==> config.mk <==
export PLATFORM = asap7
export DESIGN_NAME = mips_run_ctrl
export DESIGN_NICKNAME = d
export VERILOG_FILES = /design/src/rtl/mips_run_ctrl.sv
export SDC_FILE = /design/constraint.sdc
export NUM_CORES = 1
export LEC_CHECK = 0
export ABC_AREA = 1
export BUFFER_PORTS_ARGS = -buffer_cell BUFx2_ASAP7_75t_R
export CORE_MARGIN = 1.2
export CORE_UTILIZATION = 45
export CORNER = TC
export DETAILED_ROUTE_END_ITERATION = 8
export PLACE_DENSITY_LB_ADDON = 0.1
export SYNTH_ARGS = -nofsm -noshare
export SYNTH_HDL_FRONTEND = slang
export SYNTH_SLANG_ARGS = --single-unit
==> constraint.sdc <==
# times in ps, capacitances in fF
create_clock -name clk -period 370 [get_ports clk]
set_input_delay 55.5 -clock clk [delete_from_list [all_inputs] [get_ports clk]]
set_output_delay 55.5 -clock clk [all_outputs]
set_load 2 [all_outputs]
==> src/rtl/mips_run_ctrl.sv <==
`default_nettype none
// ============================================================================
//  Module   : mips_run_ctrl
//  Purpose  : Run-control sequencer for the single-cycle MIPS core. Owns the
//             core reset, qualifies PC advance and data-memory writes, and
//             provides run / pause / single-step, one address breakpoint, a
//             retired-instruction counter and an optional watchdog.
//  Ports    : clk, reset            - clock, synchronous active-high reset
//             start, step_mode      - launch (or return to idle), launch paused
//             pause_req, resume     - pause a run / leave pause for run
//             step_req              - execute one instruction from pause
//             bp_en, bp_addr        - address breakpoint
//             curr_inst_addr        - core's current PC
//             halt_in               - core's decoded halt for current inst
//             core_rst              - reset to the core datapath / PC
//             pc_en, dmem_we_en     - PC load enable / memW qualifier
//             state                 - IDLE=0 RUN=1 PAUSE=2 STEP=3 HALTED=4
//                                     TIMEOUT=5
//             brk, done, timeout    - status decodes
//             cyc_cnt               - retired-instruction count (saturating)
//  Revision : 1.0 - initial release
// ============================================================================
module mips_run_ctrl #(
    parameter int CYC_W      = 16,
    parameter int MAX_CYCLES = 0
) (
    input  logic             clk,
    input  logic             reset,
    input  logic             start,
    input  logic             step_mode,
    input  logic             pause_req,
    input  logic             resume,
    input  logic             step_req,
    input  logic             bp_en,
    input  logic [4:0]       bp_addr,
    input  logic [4:0]       curr_inst_addr,
    input  logic             halt_in,
    output logic             core_rst,
    output logic             pc_en,
    output logic             dmem_we_en,
    output logic [2:0]       state,
    output logic             brk,
    output logic             done,
    output logic             timeout,
    output logic [CYC_W-1:0] cyc_cnt
);

    typedef enum logic [2:0] {
        ST_IDLE    = 3'd0,
        ST_RUN     = 3'd1,
        ST_PAUSE   = 3'd2,
        ST_STEP    = 3'd3,
        ST_HALTED  = 3'd4,
        ST_TIMEOUT = 3'd5
    } state_t;

    // Watchdog limit widened by one bit so the "count + 1" compare cannot wrap.
    localparam logic [CYC_W:0] c_max_cycles = (CYC_W+1)'(MAX_CYCLES);
    localparam bit             c_wd_enable  = (MAX_CYCLES != 0);

    state_t           r_state;
    state_t           w_state_next;
    logic             r_brk;
    logic             w_brk_next;
    logic             r_bp_skip;
    logic [CYC_W-1:0] r_cyc_cnt;

    logic             w_bp_hit;
    logic             w_pc_en;
    logic             w_wd_hit;
    logic             w_cnt_sat;
    logic [CYC_W:0]   w_cnt_plus1;

    // ------------------------------------------------------------------------
    // Breakpoint and watchdog qualifiers
    // ------------------------------------------------------------------------
    // bp_skip suppresses the hit on the instruction we are resuming from, so
    // the paused instruction retires exactly once after leaving PAUSE.
    assign w_bp_hit    = bp_en & (curr_inst_addr == bp_addr) & ~r_bp_skip;
    assign w_cnt_sat   = &r_cyc_cnt;
    assign w_cnt_plus1 = {1'b0, r_cyc_cnt} + {{CYC_W{1'b0}}, 1'b1};
    // Fires when the retirement happening this edge brings the count to the
    // limit; only meaningful on a retiring edge.
    assign w_wd_hit    = c_wd_enable & w_pc_en & (w_cnt_plus1 == c_max_cycles);

    // ------------------------------------------------------------------------
    // State register
    // ------------------------------------------------------------------------
    always_ff @(posedge clk) begin
        if (reset) begin
            r_state <= ST_IDLE;
            r_brk   <= 1'b0;
        end else begin
            r_state <= w_state_next;
            r_brk   <= w_brk_next;
        end
    end

    // ------------------------------------------------------------------------
    // Next-state, enable and breakpoint-flag logic
    // ------------------------------------------------------------------------
    always_comb begin
        w_state_next = r_state;
        w_brk_next   = 1'b0;
        w_pc_en      = 1'b0;

        case (r_state)
            ST_IDLE: begin
                if (start) begin
                    w_state_next = step_mode ? ST_PAUSE : ST_RUN;
                end
            end

            ST_RUN: begin
                w_pc_en = ~w_bp_hit & ~halt_in;
                // A breakpoint wins over halt: the instruction at the
                // breakpoint address has not executed yet.
                if (w_bp_hit) begin
                    w_state_next = ST_PAUSE;
                    w_brk_next   = 1'b1;
                end else if (halt_in) begin
                    w_state_next = ST_HALTED;
                end else if (w_wd_hit) begin
                    w_state_next = ST_TIMEOUT;
                end else if (pause_req) begin
                    w_state_next = ST_PAUSE;
                end
            end

            ST_PAUSE: begin
                w_brk_next = r_brk;
                if (step_req) begin
                    w_state_next = ST_STEP;
                    w_brk_next   = 1'b0;
                end else if (resume) begin
                    w_state_next = ST_RUN;
                    w_brk_next   = 1'b0;
                end
            end

            ST_STEP: begin
                // Single step ignores the breakpoint entirely.
                w_pc_en = ~halt_in;
                if (halt_in) begin
                    w_state_next = ST_HALTED;
                end else if (w_wd_hit) begin
                    w_state_next = ST_TIMEOUT;
                end else begin
                    w_state_next = ST_PAUSE;
                end
            end

            ST_HALTED, ST_TIMEOUT: begin
                if (start) begin
                    w_state_next = ST_IDLE;
                end
            end

            default: begin
                w_state_next = ST_IDLE;
            end
        endcase
    end

    // ------------------------------------------------------------------------
    // Breakpoint skip flag
    // ------------------------------------------------------------------------
    // Set when leaving PAUSE (pc_en is always low in PAUSE, so set and clear
    // never coincide); cleared by the first retirement afterwards.
    always_ff @(posedge clk) begin
        if (reset) begin
            r_bp_skip <= 1'b0;
        end else if (w_state_next == ST_IDLE) begin
            r_bp_skip <= 1'b0;
        end else if ((r_state == ST_PAUSE) && (w_state_next != ST_PAUSE)) begin
            r_bp_skip <= 1'b1;
        end else if (w_pc_en) begin
            r_bp_skip <= 1'b0;
        end
    end

    // ------------------------------------------------------------------------
    // Retired-instruction counter
    // ------------------------------------------------------------------------
    // Cleared on the edge that enters IDLE so the count already reads zero in
    // the first IDLE cycle.
    always_ff @(posedge clk) begin
        if (reset) begin
            r_cyc_cnt <= '0;
        end else if (w_state_next == ST_IDLE) begin
            r_cyc_cnt <= '0;
        end else if (w_pc_en && !w_cnt_sat) begin
            r_cyc_cnt <= w_cnt_plus1[CYC_W-1:0];
        end
    end

    // ------------------------------------------------------------------------
    // Outputs
    // ------------------------------------------------------------------------
    assign pc_en      = w_pc_en;
    assign dmem_we_en = w_pc_en;
    assign state      = r_state;
    assign core_rst   = (r_state == ST_IDLE);
    assign brk        = r_brk;
    assign done       = (r_state == ST_HALTED);
    assign timeout    = (r_state == ST_TIMEOUT);
    assign cyc_cnt    = r_cyc_cnt;

endmodule
`default_nettype wire

==> asap7_excerpts/config.mk <==
# Some lines of asap7/config.mk
# A value set with ?= is a default, which the design's own settings replace.
export DONT_USE_CELLS          = *x1p*_ASAP7* *xp*_ASAP7*
export DONT_USE_CELLS          += SDF* ICG*
export MIN_ROUTING_LAYER       ?= M2
export MIN_CLK_ROUTING_LAYER   ?= M4
export MAX_ROUTING_LAYER       ?= M7
==> asap7_excerpts/tech.lef <==
# Some lines of asap7/lef/asap7_tech_1x_201209.lef
LAYER M1
  TYPE ROUTING ;
  DIRECTION VERTICAL ;
  PITCH 0.036 ;
  WIDTH 0.018 ;
END M1
LAYER M2
  TYPE ROUTING ;
  DIRECTION HORIZONTAL ;
  WIDTH 0.018 ;
  PITCH 0.045 0.036 ;
END M2
LAYER M3
  TYPE ROUTING ;
  DIRECTION VERTICAL ;
  PITCH 0.036 ;
  WIDTH 0.018 ;
END M3
LAYER M4
  TYPE ROUTING ;
  DIRECTION HORIZONTAL ;
  PITCH 0.048 ;
  WIDTH 0.024 ;
END M4
LAYER M5
  TYPE ROUTING ;
  DIRECTION VERTICAL ;
  PITCH 0.048 ;
  WIDTH 0.024 ;
END M5
LAYER M6
  TYPE ROUTING ;
  DIRECTION HORIZONTAL ;
  PITCH 0.064 ;
  WIDTH 0.032 ;
END M6
LAYER M7
  TYPE ROUTING ;
  DIRECTION VERTICAL ;
  PITCH 0.064 ;
  WIDTH 0.032 ;
  TYPE ROUTING ;
  DIRECTION VERTICAL ;
END M7
# Some lines of asap7/lef/asap7sc7p5t_28_R_1x_220121a.lef
SITE asap7sc7p5t
  CLASS CORE ;
  SIZE 0.054 BY 0.270 ;
END asap7sc7p5t
==> asap7_excerpts/setRC.tcl <==
# Some lines of asap7/setRC.tcl
# kohm/um and fF/um, for estimates until the routed wires are extracted.
set_layer_rc -layer M2 -resistance 4.62311E-02 -capacitance 1.84542E-01
set_layer_rc -layer M3 -resistance 3.63251E-02 -capacitance 1.53955E-01
set_layer_rc -layer M4 -resistance 2.03083E-02 -capacitance 1.89434E-01
set_layer_rc -layer M5 -resistance 1.93005E-02 -capacitance 1.71593E-01
set_layer_rc -layer M6 -resistance 1.18619E-02 -capacitance 1.76146E-01
set_layer_rc -layer M7 -resistance 1.25311E-02 -capacitance 1.47030E-01
set_wire_rc -signal -resistance 3.23151E-02 -capacitance 1.73323E-01
set_wire_rc -clock -resistance 5.13971E-02 -capacitance 1.44549E-01
==> asap7_excerpts/cells.lib <==
/* An excerpt, not the whole library; the values are those that the flow read. It holds, for a
   selection of cell families, the type with the most total area after synthesis (run 1). It also
   covers part of the worst setup path after layout (run 1). Some of that path's arcs have their
   delay table, with only the index points near the path's slews and loads. Where several tables fit
   an arc's edges, the slowest sets its delay; tables that set no delay on this path are left out.
   The other tables are samples, cut to their first index points. Units and nominal conditions, the
   same in each file, are given once. Everything else is left out. */
/* asap7/lib/NLDM/asap7sc7p5t_AO_RVT_TT_nldm_211120.lib.gz */
library (asap7sc7p5t_AO_RVT_TT_nldm_211120) {
  delay_model : table_lookup;
  capacitive_load_unit (1,ff);
  leakage_power_unit : "1pW";
  time_unit : "1ps";
  voltage_unit : "1V";
  input_threshold_pct_fall : 50;
  input_threshold_pct_rise : 50;
  nom_temperature : 25;
  nom_voltage : 0.7;
  output_threshold_pct_fall : 50;
  output_threshold_pct_rise : 50;
  slew_lower_threshold_pct_fall : 10;
  slew_lower_threshold_pct_rise : 10;
  slew_upper_threshold_pct_fall : 90;
  slew_upper_threshold_pct_rise : 90;
  operating_conditions (PVT_0P7V_25C) {
    process : 1;
    temperature : 25;
    voltage : 0.7;
  }
  cell (AOI21x1_ASAP7_75t_R) {
    area : 0.11664;
    leakage_power () {
      value : 126.959;
    }
    pin (Y) {
      direction : output;
      function : "(!A1 * !B) + (!A2 * !B)";
    }
    pin (A1) {
      direction : input;
      capacitance : 1.11252;
    }
    pin (A2) {
      direction : input;
      capacitance : 0.963289;
    }
    pin (B) {
      direction : input;
      capacitance : 1.13437;
    }
  }
}
/* asap7/lib/NLDM/asap7sc7p5t_INVBUF_RVT_TT_nldm_220122.lib.gz */
library (asap7sc7p5t_INVBUF_RVT_TT_nldm_211120) {
  lu_table_template (delay_template_7x7_x1) {
    variable_1 : input_net_transition;
    variable_2 : total_output_net_capacitance;
  }
  cell (INVx1_ASAP7_75t_R) {
    area : 0.04374;
    pin (Y) {
      direction : output;
      function : "!A";
      timing () {
        related_pin : "A";
        timing_sense : negative_unate;
        timing_type : combinational;
        cell_rise (delay_template_7x7_x1) {
          index_1 ("40, 80");
          index_2 ("1.44, 2.88");
          values ( \
            "20.6986, 28.2361", \
            "28.1233, 38.7407" \
          );
        }
      }
    }
    pin (A) {
      direction : input;
      capacitance : 0.619928;
    }
  }
}
/* asap7/lib/NLDM/asap7sc7p5t_OA_RVT_TT_nldm_211120.lib.gz */
library (asap7sc7p5t_OA_RVT_TT_nldm_211120) {
  lu_table_template (delay_template_7x7_x1) {
    variable_1 : input_net_transition;
    variable_2 : total_output_net_capacitance;
  }
  cell (OAI21x1_ASAP7_75t_R) {
    area : 0.11664;
    pin (Y) {
      direction : output;
      function : "(!A1 * !A2) + (!B)";
      timing () {
        related_pin : "B";
        timing_sense : negative_unate;
        timing_type : combinational;
        when : "(!A1 * A2)";
        cell_fall (delay_template_7x7_x1) {
          index_1 ("20, 40");
          index_2 ("2.88, 5.76");
          values ( \
            "19.373, 27.5656", \
            "25.0625, 34.3845" \
          );
        }
      }
    }
    pin (A1) {
      direction : input;
      capacitance : 1.1124;
    }
    pin (A2) {
      direction : input;
      capacitance : 0.952497;
    }
    pin (B) {
      direction : input;
      capacitance : 1.25069;
    }
  }
}
/* asap7/lib/NLDM/asap7sc7p5t_SEQ_RVT_TT_nldm_220123.lib */
library (asap7sc7p5t_SEQ_RVT_TT_nldm_220123) {
  power_lut_template (passive_power_template_7x1) {
    variable_1 : input_transition_time;
  }
  cell (DFFHQNx1_ASAP7_75t_R) {
    area : 0.2916;
    leakage_power () {
      value : 229.737;
    }
    pin (QN) {
      direction : output;
      function : "IQN";
    }
    pin (CLK) {
      direction : input;
      capacitance : 0.474736;
      internal_power () {
        when : "(!D * !QN)";
        fall_power (passive_power_template_7x1) {
          index_1 ("5, 10, 20");
          values ( \
            "0.573837, 0.570405, 0.564506" \
          );
        }
      }
    }
    pin (D) {
      direction : input;
      capacitance : 0.558822;
    }
    ff (IQN,IQNN) {
      clocked_on : "CLK";
      next_state : "!D";
    }
  }
}
/* asap7/lib/NLDM/asap7sc7p5t_SIMPLE_RVT_TT_nldm_211120.lib.gz */
library (asap7sc7p5t_SIMPLE_RVT_TT_nldm_211120) {
  lu_table_template (delay_template_7x7_x1) {
    variable_1 : input_net_transition;
    variable_2 : total_output_net_capacitance;
  }
  power_lut_template (power_template_7x7_x1) {
    variable_1 : input_transition_time;
    variable_2 : total_output_net_capacitance;
  }
  cell (NAND2x2_ASAP7_75t_R) {
    area : 0.1458;
    pin (Y) {
      direction : output;
      function : "(!A) + (!B)";
      timing () {
        related_pin : "B";
        timing_sense : negative_unate;
        timing_type : combinational;
        cell_rise (delay_template_7x7_x1) {
          index_1 ("10, 20, 40");
          index_2 ("5.76, 11.52, 23.04");
          values ( \
            "19.2224, 30.8196, 53.7091", \
            "22.8014, 34.3481, 57.3793", \
            "30.0821, 42.0118, 64.8345" \
          );
        }
      }
    }
    pin (A) {
      direction : input;
      capacitance : 1.92205;
    }
    pin (B) {
      direction : input;
      capacitance : 2.03952;
    }
  }
  cell (NOR2x1_ASAP7_75t_R) {
    area : 0.08748;
    leakage_power () {
      value : 82.0628;
    }
    pin (Y) {
      direction : output;
      function : "(!A * !B)";
      internal_power () {
        related_pin : "B";
        rise_power (power_template_7x7_x1) {
          index_1 ("5, 10");
          index_2 ("0.72, 1.44, 2.88");
          values ( \
            "0.228081, 0.232551, 0.235763", \
            "0.22085, 0.227728, 0.229636" \
          );
        }
      }
    }
    pin (A) {
      direction : input;
      capacitance : 1.00136;
    }
    pin (B) {
      direction : input;
      capacitance : 1.01718;
    }
  }
  cell (NOR2x2_ASAP7_75t_R) {
    area : 0.1458;
    pin (Y) {
      direction : output;
      function : "(!A * !B)";
      timing () {
        related_pin : "A";
        timing_sense : negative_unate;
        timing_type : combinational;
        cell_rise (delay_template_7x7_x1) {
          index_1 ("20, 40, 80, 160");
          index_2 ("1.44, 2.88, 5.76");
          values ( \
            "13.3093, 16.5588, 22.3175", \
            "16.4824, 20.3832, 27.1956", \
            "20.5685, 25.7308, 34.2541", \
            "25.0246, 32.1889, 43.6669" \
          );
        }
      }
    }
    pin (A) {
      direction : input;
      capacitance : 1.93079;
    }
    pin (B) {
      direction : input;
      capacitance : 2.05083;
    }
  }
  cell (XOR2x2_ASAP7_75t_R) {
    area : 0.16038;
    leakage_power () {
      value : 239.295;
    }
    pin (Y) {
      direction : output;
      function : "(A * !B) + (!A * B)";
    }
    pin (A) {
      direction : input;
      capacitance : 0.920837;
    }
    pin (B) {
      direction : input;
      capacitance : 0.972031;
    }
  }
}
[The excerpt's cells in the synthesized netlist (run 1)]
Instances and area
  DFFHQNx1: count 21, area of all instances 6.124 um2
  NOR2x1: count 53, area of all instances 4.636 um2
  AOI21x1: count 20, area of all instances 2.333 um2
  XOR2x2: count 14, area of all instances 2.245 um2
  NOR2x2: count 15, area of all instances 2.187 um2
  INVx1: count 41, area of all instances 1.793 um2
  OAI21x1: count 12, area of all instances 1.400 um2
  types not in the excerpt (20): count 73, area of all instances 8.296 um2
  total: count 249, area of all instances 29.014 um2

[Worst setup path after layout (run 1), arc by arc]
Extracted parasitics: loads include the wires, and delays are computed at the effective capacitance, not at the whole load.
Start of the path
  path type: register to output
  launch clock arrival: 48.8 ps
Arc by arc
  DFFHQNx2: arc CLK -> QN, edges rise -> fall, wire delay to the input 0.0 ps, input transition 39.6 ps, load 5.97 fF, arc delay 83.2 ps, arrival at the output 132.0 ps
  NOR2x2: arc A -> Y, edges fall -> rise, wire delay to the input 0.5 ps, input transition 42.1 ps, load 2.85 fF, arc delay 20.5 ps, arrival at the output 153.0 ps
  NAND3x1: arc A -> Y, edges rise -> fall, wire delay to the input 0.3 ps, input transition 22.0 ps, load 4.58 fF, arc delay 22.8 ps, arrival at the output 176.1 ps
  INVx1: arc A -> Y, edges fall -> rise, wire delay to the input 0.3 ps, input transition 43.2 ps, load 2.44 fF, arc delay 26.6 ps, arrival at the output 203.1 ps
  OAI21x1: arc B -> Y, edges rise -> fall, wire delay to the input 0.1 ps, input transition 31.9 ps, load 3.23 fF, arc delay 23.7 ps, arrival at the output 227.0 ps
  NAND2x2: arc B -> Y, edges fall -> rise, wire delay to the input 0.2 ps, input transition 29.5 ps, load 7.26 fF, arc delay 28.4 ps, arrival at the output 255.6 ps
  BUFx2: arc A -> Y, edges rise -> rise, wire delay to the input 2.4 ps, input transition 45.5 ps, load 2.11 fF, arc delay 30.1 ps, arrival at the output 288.2 ps
End of the path
  arrival: 288.4 ps
  data required time: 314.5 ps
  slack: 26.1 ps

==> results of run 1 <==
[cell usage after synthesis (4+ instances only)]
library cell          instances
NOR2x1_ASAP7_75t_R           53
XOR2x2_ASAP7_75t_R           14
NAND3x1_ASAP7_75t_R           8
DFFHQNx1_ASAP7_75t_R         21
AOI21x1_ASAP7_75t_R          20
INVx1_ASAP7_75t_R            41
OA21x2_ASAP7_75t_R            4
NOR2x2_ASAP7_75t_R           15
NAND2x1_ASAP7_75t_R          25
AND3x1_ASAP7_75t_R            8
OAI21x1_ASAP7_75t_R          12
[stage by stage]
stage	cells	cell area [um^2]
after floorplan	249	29.01
after global placement	347	33.34
after detailed placement	347	33.34
after CTS	351	33.77
after global routing	351	33.84
final	351	33.84
[cell type report]
| cell class | count | share of cell area (%) |
|---|---|---|
| multi-input combinational | 175 | 58.72 |
| sequential | 21 | 18.14 |
| timing repair buffer | 48 | 10.73 |
| inverter | 45 | 6.161 |
| tap | 58 | 4.998 |
| clock buffer | 4 | 1.249 |
[where the power goes]
group / switching (uW) / internal, uW
sequential: 1.95 / 68.5
combinational: 33.9 / 19.0
clock: 21.7 / 19.7
[cells in the final DEF (no fill, tap or decap)]
master	n
AND2x4_ASAP7_75t_R	1
DFFHQNx1_ASAP7_75t_R	20
NAND2x1_ASAP7_75t_R	24
OA21x2_ASAP7_75t_R	4
NAND3x1_ASAP7_75t_R	8
BUFx3_ASAP7_75t_R	4
INVx2_ASAP7_75t_R	2
INVx4_ASAP7_75t_R	2
NOR2x2_ASAP7_75t_R	15
XNOR2x2_ASAP7_75t_R	3
NAND2x2_ASAP7_75t_R	1
AND2x2_ASAP7_75t_R	1
XOR2x2_ASAP7_75t_R	14
OAI22x1_ASAP7_75t_R	1
BUFx10_ASAP7_75t_R	1
AOI22x1_ASAP7_75t_R	1
INVx1_ASAP7_75t_R	41
BUFx6f_ASAP7_75t_R	1
OR4x1_ASAP7_75t_R	1
DFFHQNx2_ASAP7_75t_R	1
AOI21x1_ASAP7_75t_R	20
BUFx2_ASAP7_75t_R	46
AND3x1_ASAP7_75t_R	8
NOR3x1_ASAP7_75t_R	3
OAI21x1_ASAP7_75t_R	12
NOR2x1_ASAP7_75t_R	53
OR3x1_ASAP7_75t_R	3
NOR3x2_ASAP7_75t_R	2
[registers in the layout, indices dropped and copies added, names as in the netlist]
signal     count
brk            1
cyc_cnt       16
state          3
r_bp_skip      1
[critical path: stages (launching register included)]
cell	delay, ps
DFFHQNx2_ASAP7_75t_R	83
NOR2x2_ASAP7_75t_R	20
NAND3x1_ASAP7_75t_R	23
INVx1_ASAP7_75t_R	27
OAI21x1_ASAP7_75t_R	24
NAND2x2_ASAP7_75t_R	28
BUFx2_ASAP7_75t_R	30
[metal layers]
layer,part of all wire [%],vias to the layer above
M7,0,-
M6,0,0
M5,4.5,0
M4,7.2,30
M3,45,80
M2,43,999
M1,-,845
[timing repair]
action | 4_1_cts | 5_1_grt
setup buffers | 0 | 0
gates resized for setup | 0 | 2
endpoints found under the setup margin | 0 | 2
[logic make-up after synthesis]
group                  count (synthesis)  share of synthesized area [%]
flip-flops                            21                          21.11
AND/OR/NAND/NOR                      120                          43.62
buffers and inverters                 53                          10.60
XOR/XNOR                              17                          9.397
AO/OA/AOI/OAI                         38                          15.28
[worst paths after layout]
kind / endpoint / slack (ps) / cells past startpoint
setup / recovery: pc_en / 26 / 6
hold reg to reg: brk / 66 / 2
setup reg to reg: cyc_cnt[4] / 45 / 8
hold / removal: brk / 18 / 2
==> impl_metrics.sql, run 1 <==
INSERT INTO impl_metrics (metric_group, metric, value, unit) VALUES
('sta', 'maxClockFrequency', '2.907', 'GHz'),
('clock_network', 'post_cts_hold_buffer_count', '0', ''),
('logic_synthesis', 'dominantRegCellSynth', 'DFFHQNx1_ASAP7_75t_R', ''),
('power', 'leakage', '0.02931', 'uW'),
('worst_setup_path', 'critical_path_required', '315', 'ps'),
('floorplan', 'placement_rows', '29', ''),
('floorplan', 'dieWidth', '10.43', 'um'),
('logic_synthesis', 'syn_avg_cell_area', '0.1165', 'um^2'),
('worst_hold_path', 'hold_path.startpoint', 'reset', ''),
('floorplan', 'initial_utilization', '46.68', '%'),
('floorplan', 'floorplan.die_area', '108.8', 'um^2'),
('logic_synthesis', 'syn-instance-count', '249', ''),
('sta', 'timing_worst_slew_pin_value', '135.7', 'ps'),
('logic_synthesis', 'synth.largest_area_cell', 'DFFHQNx1_ASAP7_75t_R', ''),
('sta', 'final.min_clock_period', '343.9', 'ps'),
('worst_setup_path', 'criticalPathCategory', 'register to output port', ''),
('sta', 'finalHoldViolations', '0', ''),
('sta', 'finalWorstSetupSlack', '26.05', 'ps'),
('routing', 'post_drt_wl_per_cell', '1.390', 'um'),
('final_layout', 'antenna_cells_inserted', '0', ''),
('floorplan', 'core_region_area', '62.15', 'um^2'),
('global_routing', 'first_global_vias', '1863', ''),
('clock_network', 'number_of_clock_sinks', '21', ''),
('sta', 'finalSetupTns', '0', 'ps'),
('worst_setup_path', 'r2r_start', 'state[2]', ''),
('clock_network', 'ctsLongestPathBuffers', '2', ''),
('logic_synthesis', 'netlist_area', '29.01', 'um^2'),
('worst_hold_path', 'min-delay-path-class', 'primary input to register', ''),
('run', 'max_cap_violations', '0', ''),
('place', 'finalWeightedCongestion', '0.5567', ''),
('logic_synthesis', 'ys_types', '27', ''),
('worst_setup_path', 'arrival', '288', 'ps'),
('logic_synthesis', 'synth_area_leaders', 'DFFHQNx1_ASAP7_75t_R (21%), NOR2x1_ASAP7_75t_R (16%), AOI21x1_ASAP7_75t_R (8.0%)', ''),
('routing', 'wl_m2', '210', 'um'),
('logic_synthesis', 'postSynth.asyncResetShare', '0', '%'),
('routing', 'route.detailed.vias_per_inst', '5.567', ''),
('sta', 'period_share', '92.96', '%'),
('sta', 'timing.final.max_slew_violations', '0', ''),
('final_layout', 'fillers', '383', ''),
('global_routing', 'gr_m4_demand_resource', '2.096', '%'),
('clock_network', 'cts_tree', 'done', ''),
('clock_network', 'cts_htree_levels', '1', ''),
('clock_network', 'clk_root_buffer_cell', 'BUFx2_ASAP7_75t_R', ''),
('worst_setup_path', 'cp_max_fo', '7', ''),
('routing', 'totalWireLength', '488', 'um'),
('global_routing', 'grt.overflow.total', '0', ''),
('routing', 'amount_of_wire_on_m3_after_detailed_routing', '220', 'um'),
('final_layout', 'regArea', '6.138', 'um^2'),
('final_layout', 'drive_gt1_share', '33.45', '%'),
('final_layout', 'layout.nets', '313', ''),
('sta', 'setup_violations', '0', ''),
('global_routing', 'globalRoutem2Util', '12.83', '%'),
('final_layout', 'postLayoutCoreUtil', '54.45', '%'),
('routing', 'detail_route.first_pass.iterations', '2', ''),
('logic_synthesis', 'mappedNetlistNets', '268', ''),
('floorplan', 'boundaryPins', '44', ''),
('clock_network', 'insertion_delay', '49', 'ps'),
('floorplan', 'dieHeight', '10.43', 'um'),
('logic_synthesis', 'yosys_warnings', '1', ''),
('sta', 'fin_hold_ws', '17.70', 'ps'),
('sta', 'max_clock_skew', '5.495', 'ps'),
('place', 'post-dp-hpwl', '406.4', 'um'),
('global_routing', 'grt_use_total', '5.586', '%'),
('clock_network', 'cts_inserted_buffers', '3', ''),
('status', 'run_status', 'completed', ''),
('sta', 'grt_setup_unrepaired', 'no', ''),
('place', 'preCtsSetupSlack', '49.70', 'ps'),
('global_routing', 'largest_net_degree_at_the_start_of_global_routing', '17', ''),
('global_routing', 'grt.m3_usage', '10.54', '%'),
('worst_setup_path', 'cp-start-kind', 'register', ''),
('worst_setup_path', 'setup.worst_path.end_class', 'output port', '');
(Power assumes the default switching activity.)
==> inputs of run 2 (changes only) <==
CTS_BUF_LIST = BUFx4_ASAP7_75t_R BUFx8_ASAP7_75t_R BUFx16f_ASAP7_75t_R   (was unset)
==> run 2 against run 1 <==
Die area unchanged. Critical path depth unchanged. Sequential power about the same. Largest power group unchanged. First-iteration DRC count unchanged. Maximum frequency fell by 3.5%. Sequential share of layout area rose by 0.063 points. Utilization is 0.19 points lower. Combinational power about the same. Via count fell by 0.36%. Non-clock buffer count unchanged. Final cell count did not move. Clock power down 11%.
==> impl_metrics.sql, run 2 (same netlist as run 1, synthesis figures left out) <==
INSERT INTO impl_metrics (metric_group, metric, value, unit) VALUES
('clock_network', 'post_cts_hold_buffer_count', '0', ''),
('final_layout', 'postLayoutCoreUtil', '54.26', '%'),
('worst_setup_path', 'worst_path_dominant_cell_family', 'simple AND/OR/NAND/NOR gates', ''),
('routing', 'wl_m2', '212', 'um'),
('worst_setup_path', 'max_stage_delay_cell_worst_path', 'DFFHQNx2_ASAP7_75t_R', ''),
('sta', 'timing.final.max_slew_violations', '0', ''),
('place', 'preCtsSetupSlack', '49.70', 'ps'),
('status', 'run_status', 'completed', ''),
('place', 'numPortBuffers', '43', ''),
('final_layout', 'regArea', '6.138', 'um^2'),
('clock_network', 'insertion_delay', '53', 'ps'),
('final_layout', 'largest_register_ffs', '16', ''),
('worst_setup_path', 'cp-start-kind', 'register', ''),
('sta', 'slew_headroom', '57.69', '%'),
('global_routing', 'global_route_wire_length_before_repair', '813', 'um'),
('clock_network', 'clk_root_buffer_cell', 'BUFx4_ASAP7_75t_R', ''),
('place', 'place.detailed.instances', '347', ''),
('sta', 'finalSetupTns', '0', 'ps'),
('routing', 'route.detailed.vias_per_inst', '5.547', ''),
('clock_network', 'cts_tree', 'done', ''),
('clock_network', 'ctsLongestPathBuffers', '2', ''),
('floorplan', 'boundaryPins', '44', ''),
('global_routing', 'first_global_vias', '1865', ''),
('clock_network', 'worst_setup_hold_path_clk_slew', '25', 'ps'),
('final_layout', 'drive_gt1_share', '33.11', '%'),
('floorplan', 'dieWidth', '10.43', 'um'),
('clock_network', 'number_of_gates_given_a_new_drive_strength_after_cts', '0', ''),
('worst_setup_path', 'setup.worst_path.end_class', 'output port', ''),
('clock_network', 'cts_setup_buffers', '0', ''),
('final_layout', 'area_growth_syn_to_layout', '16.23', '%'),
('sta', 'timing_worst_slew_pin_value', '135.4', 'ps'),
('final_layout', 'multiInputGateArea', '19.81', 'um^2'),
('final_layout', 'antenna_cells_inserted', '0', ''),
('worst_setup_path', 'criticalPathCategory', 'register to output port', ''),
('global_routing', 'largest_net_degree_at_the_start_of_global_routing', '17', ''),
('routing', 'amount_of_wire_on_m3_after_detailed_routing', '219', 'um'),
('routing', 'totalWireLength', '489', 'um'),
('final_layout', 'layout.cells.non_filler', '351', ''),
('routing', 'topRoutingLayerUsed', 'M5', ''),
('routing', 'detail_route.first_pass.iterations', '3', ''),
('routing', 'via_count', '1947', ''),
('floorplan', 'placement_rows', '29', ''),
('floorplan', 'initial_utilization', '46.68', '%'),
('worst_setup_path', 'worstPathCellList', 'NOR2x2, NAND3x1, INVx1, OAI21x1, NAND2x1, BUFx2', ''),
('floorplan', 'core_region_area', '62.15', 'um^2'),
('sta', 'max_clock_skew', '3.361', 'ps'),
('sta', 'period_share', '96.38', '%'),
('power', 'power', '160.4', 'uW'),
('floorplan', 'dieHeight', '10.43', 'um'),
('sta', 'finalWorstSetupSlack', '13.40', 'ps'),
('global_routing', 'grt.overflow.total', '0', ''),
('routing', 'wl_m4', '34', 'um'),
('power', 'leakage', '0.02912', 'uW'),
('final_layout', 'layout_commonest_cell', 'NOR2x1_ASAP7_75t_R', ''),
('clock_network', 'cts_inserted_buffers', '3', ''),
('worst_setup_path', 'cp_max_fo', '7', ''),
('place', 'post-dp-hpwl', '406.4', 'um'),
('routing', 'route.detailed.drc', '0', ''),
('sta', 'finalHoldViolations', '0', ''),
('sta', 'setup_violations', '0', ''),
('worst_setup_path', 'worst_path_largest_cell_delay', '79', 'ps'),
('global_routing', 'grt_use_total', '5.606', '%'),
('floorplan', 'floorplan.die_area', '108.8', 'um^2'),
('sta', 'grt_setup_unrepaired', 'no', ''),
('run', 'max_cap_violations', '0', ''),
('final_layout', 'layout.nets', '313', ''),
('worst_setup_path', 'critical_path_required', '315', 'ps'),
('worst_hold_path', 'min-delay-path-class', 'primary input to register', ''),
('clock_network', 'cts_htree_levels', '1', ''),
('place', 'finalWeightedCongestion', '0.5567', ''),
('routing', 'drtAntennaViolNets', '0', ''),
('routing', 'post_drt_wl_per_cell', '1.393', 'um'),
('power', 'ir_drop', '0.001227', 'V'),
('sta', 'maxClockFrequency', '2.804', 'GHz'),
('worst_setup_path', 'arrival', '301', 'ps'),
('worst_setup_path', 'critical_path_buf_inv_count', '2', ''),
('sta', 'final.min_clock_period', '356.6', 'ps'),
('final_layout', 'fillers', '379', ''),
('final_layout', 'layout.cells.most_common_list', 'NOR2x1_ASAP7_75t_R (53), BUFx2_ASAP7_75t_R (43), INVx1_ASAP7_75t_R (41)', ''),
('routing', 'first_iter_violations', '18', ''),
('power', 'power-per-cell-area', '4756', 'mW/mm^2'),
('clock_network', 'number_of_clock_sinks', '21', '');
[run 2: final cells by class]
type                    instances  area share (%)
well taps                      58           5.015
multi-input cells             175           58.75
repair buffers                 48           10.77
flip-flops and latches         21           18.20
inverters                      45           6.182
clock buffers                   3          0.9079
clock inverters                 1          0.1729
[run 2: worst paths after layout]
kind	end	slack [ps]	from	depth (start not counted)
max	pc_en	13	state[0]	6
max reg2reg	cyc_cnt[4]	53	state[2]	8
min reg2reg	brk	67	brk	2
min	brk	18	reset	2
[run 2: power by group]
group          switching, uW  total (uW)  internal [uW]
sequential              1.96        70.7           68.7
clock                   21.6        37.0           15.5
combinational           33.8        52.7           18.9
[run 2: per-stage QoR]
step                      hold slack (ps)  cell area [um^2]
final                               18.04             33.72
after global routing                17.33             33.72
after CTS                           16.18             33.71
after detailed placement            67.85             33.34
after global placement              68.40             33.34
after floorplan                     64.86             29.01
[run 2: worst reg2reg max path, stage delays in order (launching register included)]
cell	delay (ps)
DFFHQNx1_ASAP7_75t_R	80
INVx4_ASAP7_75t_R	23
NOR2x2_ASAP7_75t_R	18
NAND3x1_ASAP7_75t_R	31
INVx1_ASAP7_75t_R	25
OAI21x1_ASAP7_75t_R	70
NOR2x1_ASAP7_75t_R	32
NOR2x1_ASAP7_75t_R	21
NOR2x2_ASAP7_75t_R	14
[run 2: layer usage]
metal,up-vias,global-route usage (%)
M7,-,0
M6,0,0
M5,0,1.716
M4,30,2.096
M3,80,10.56
M2,992,12.89
M1,845,-
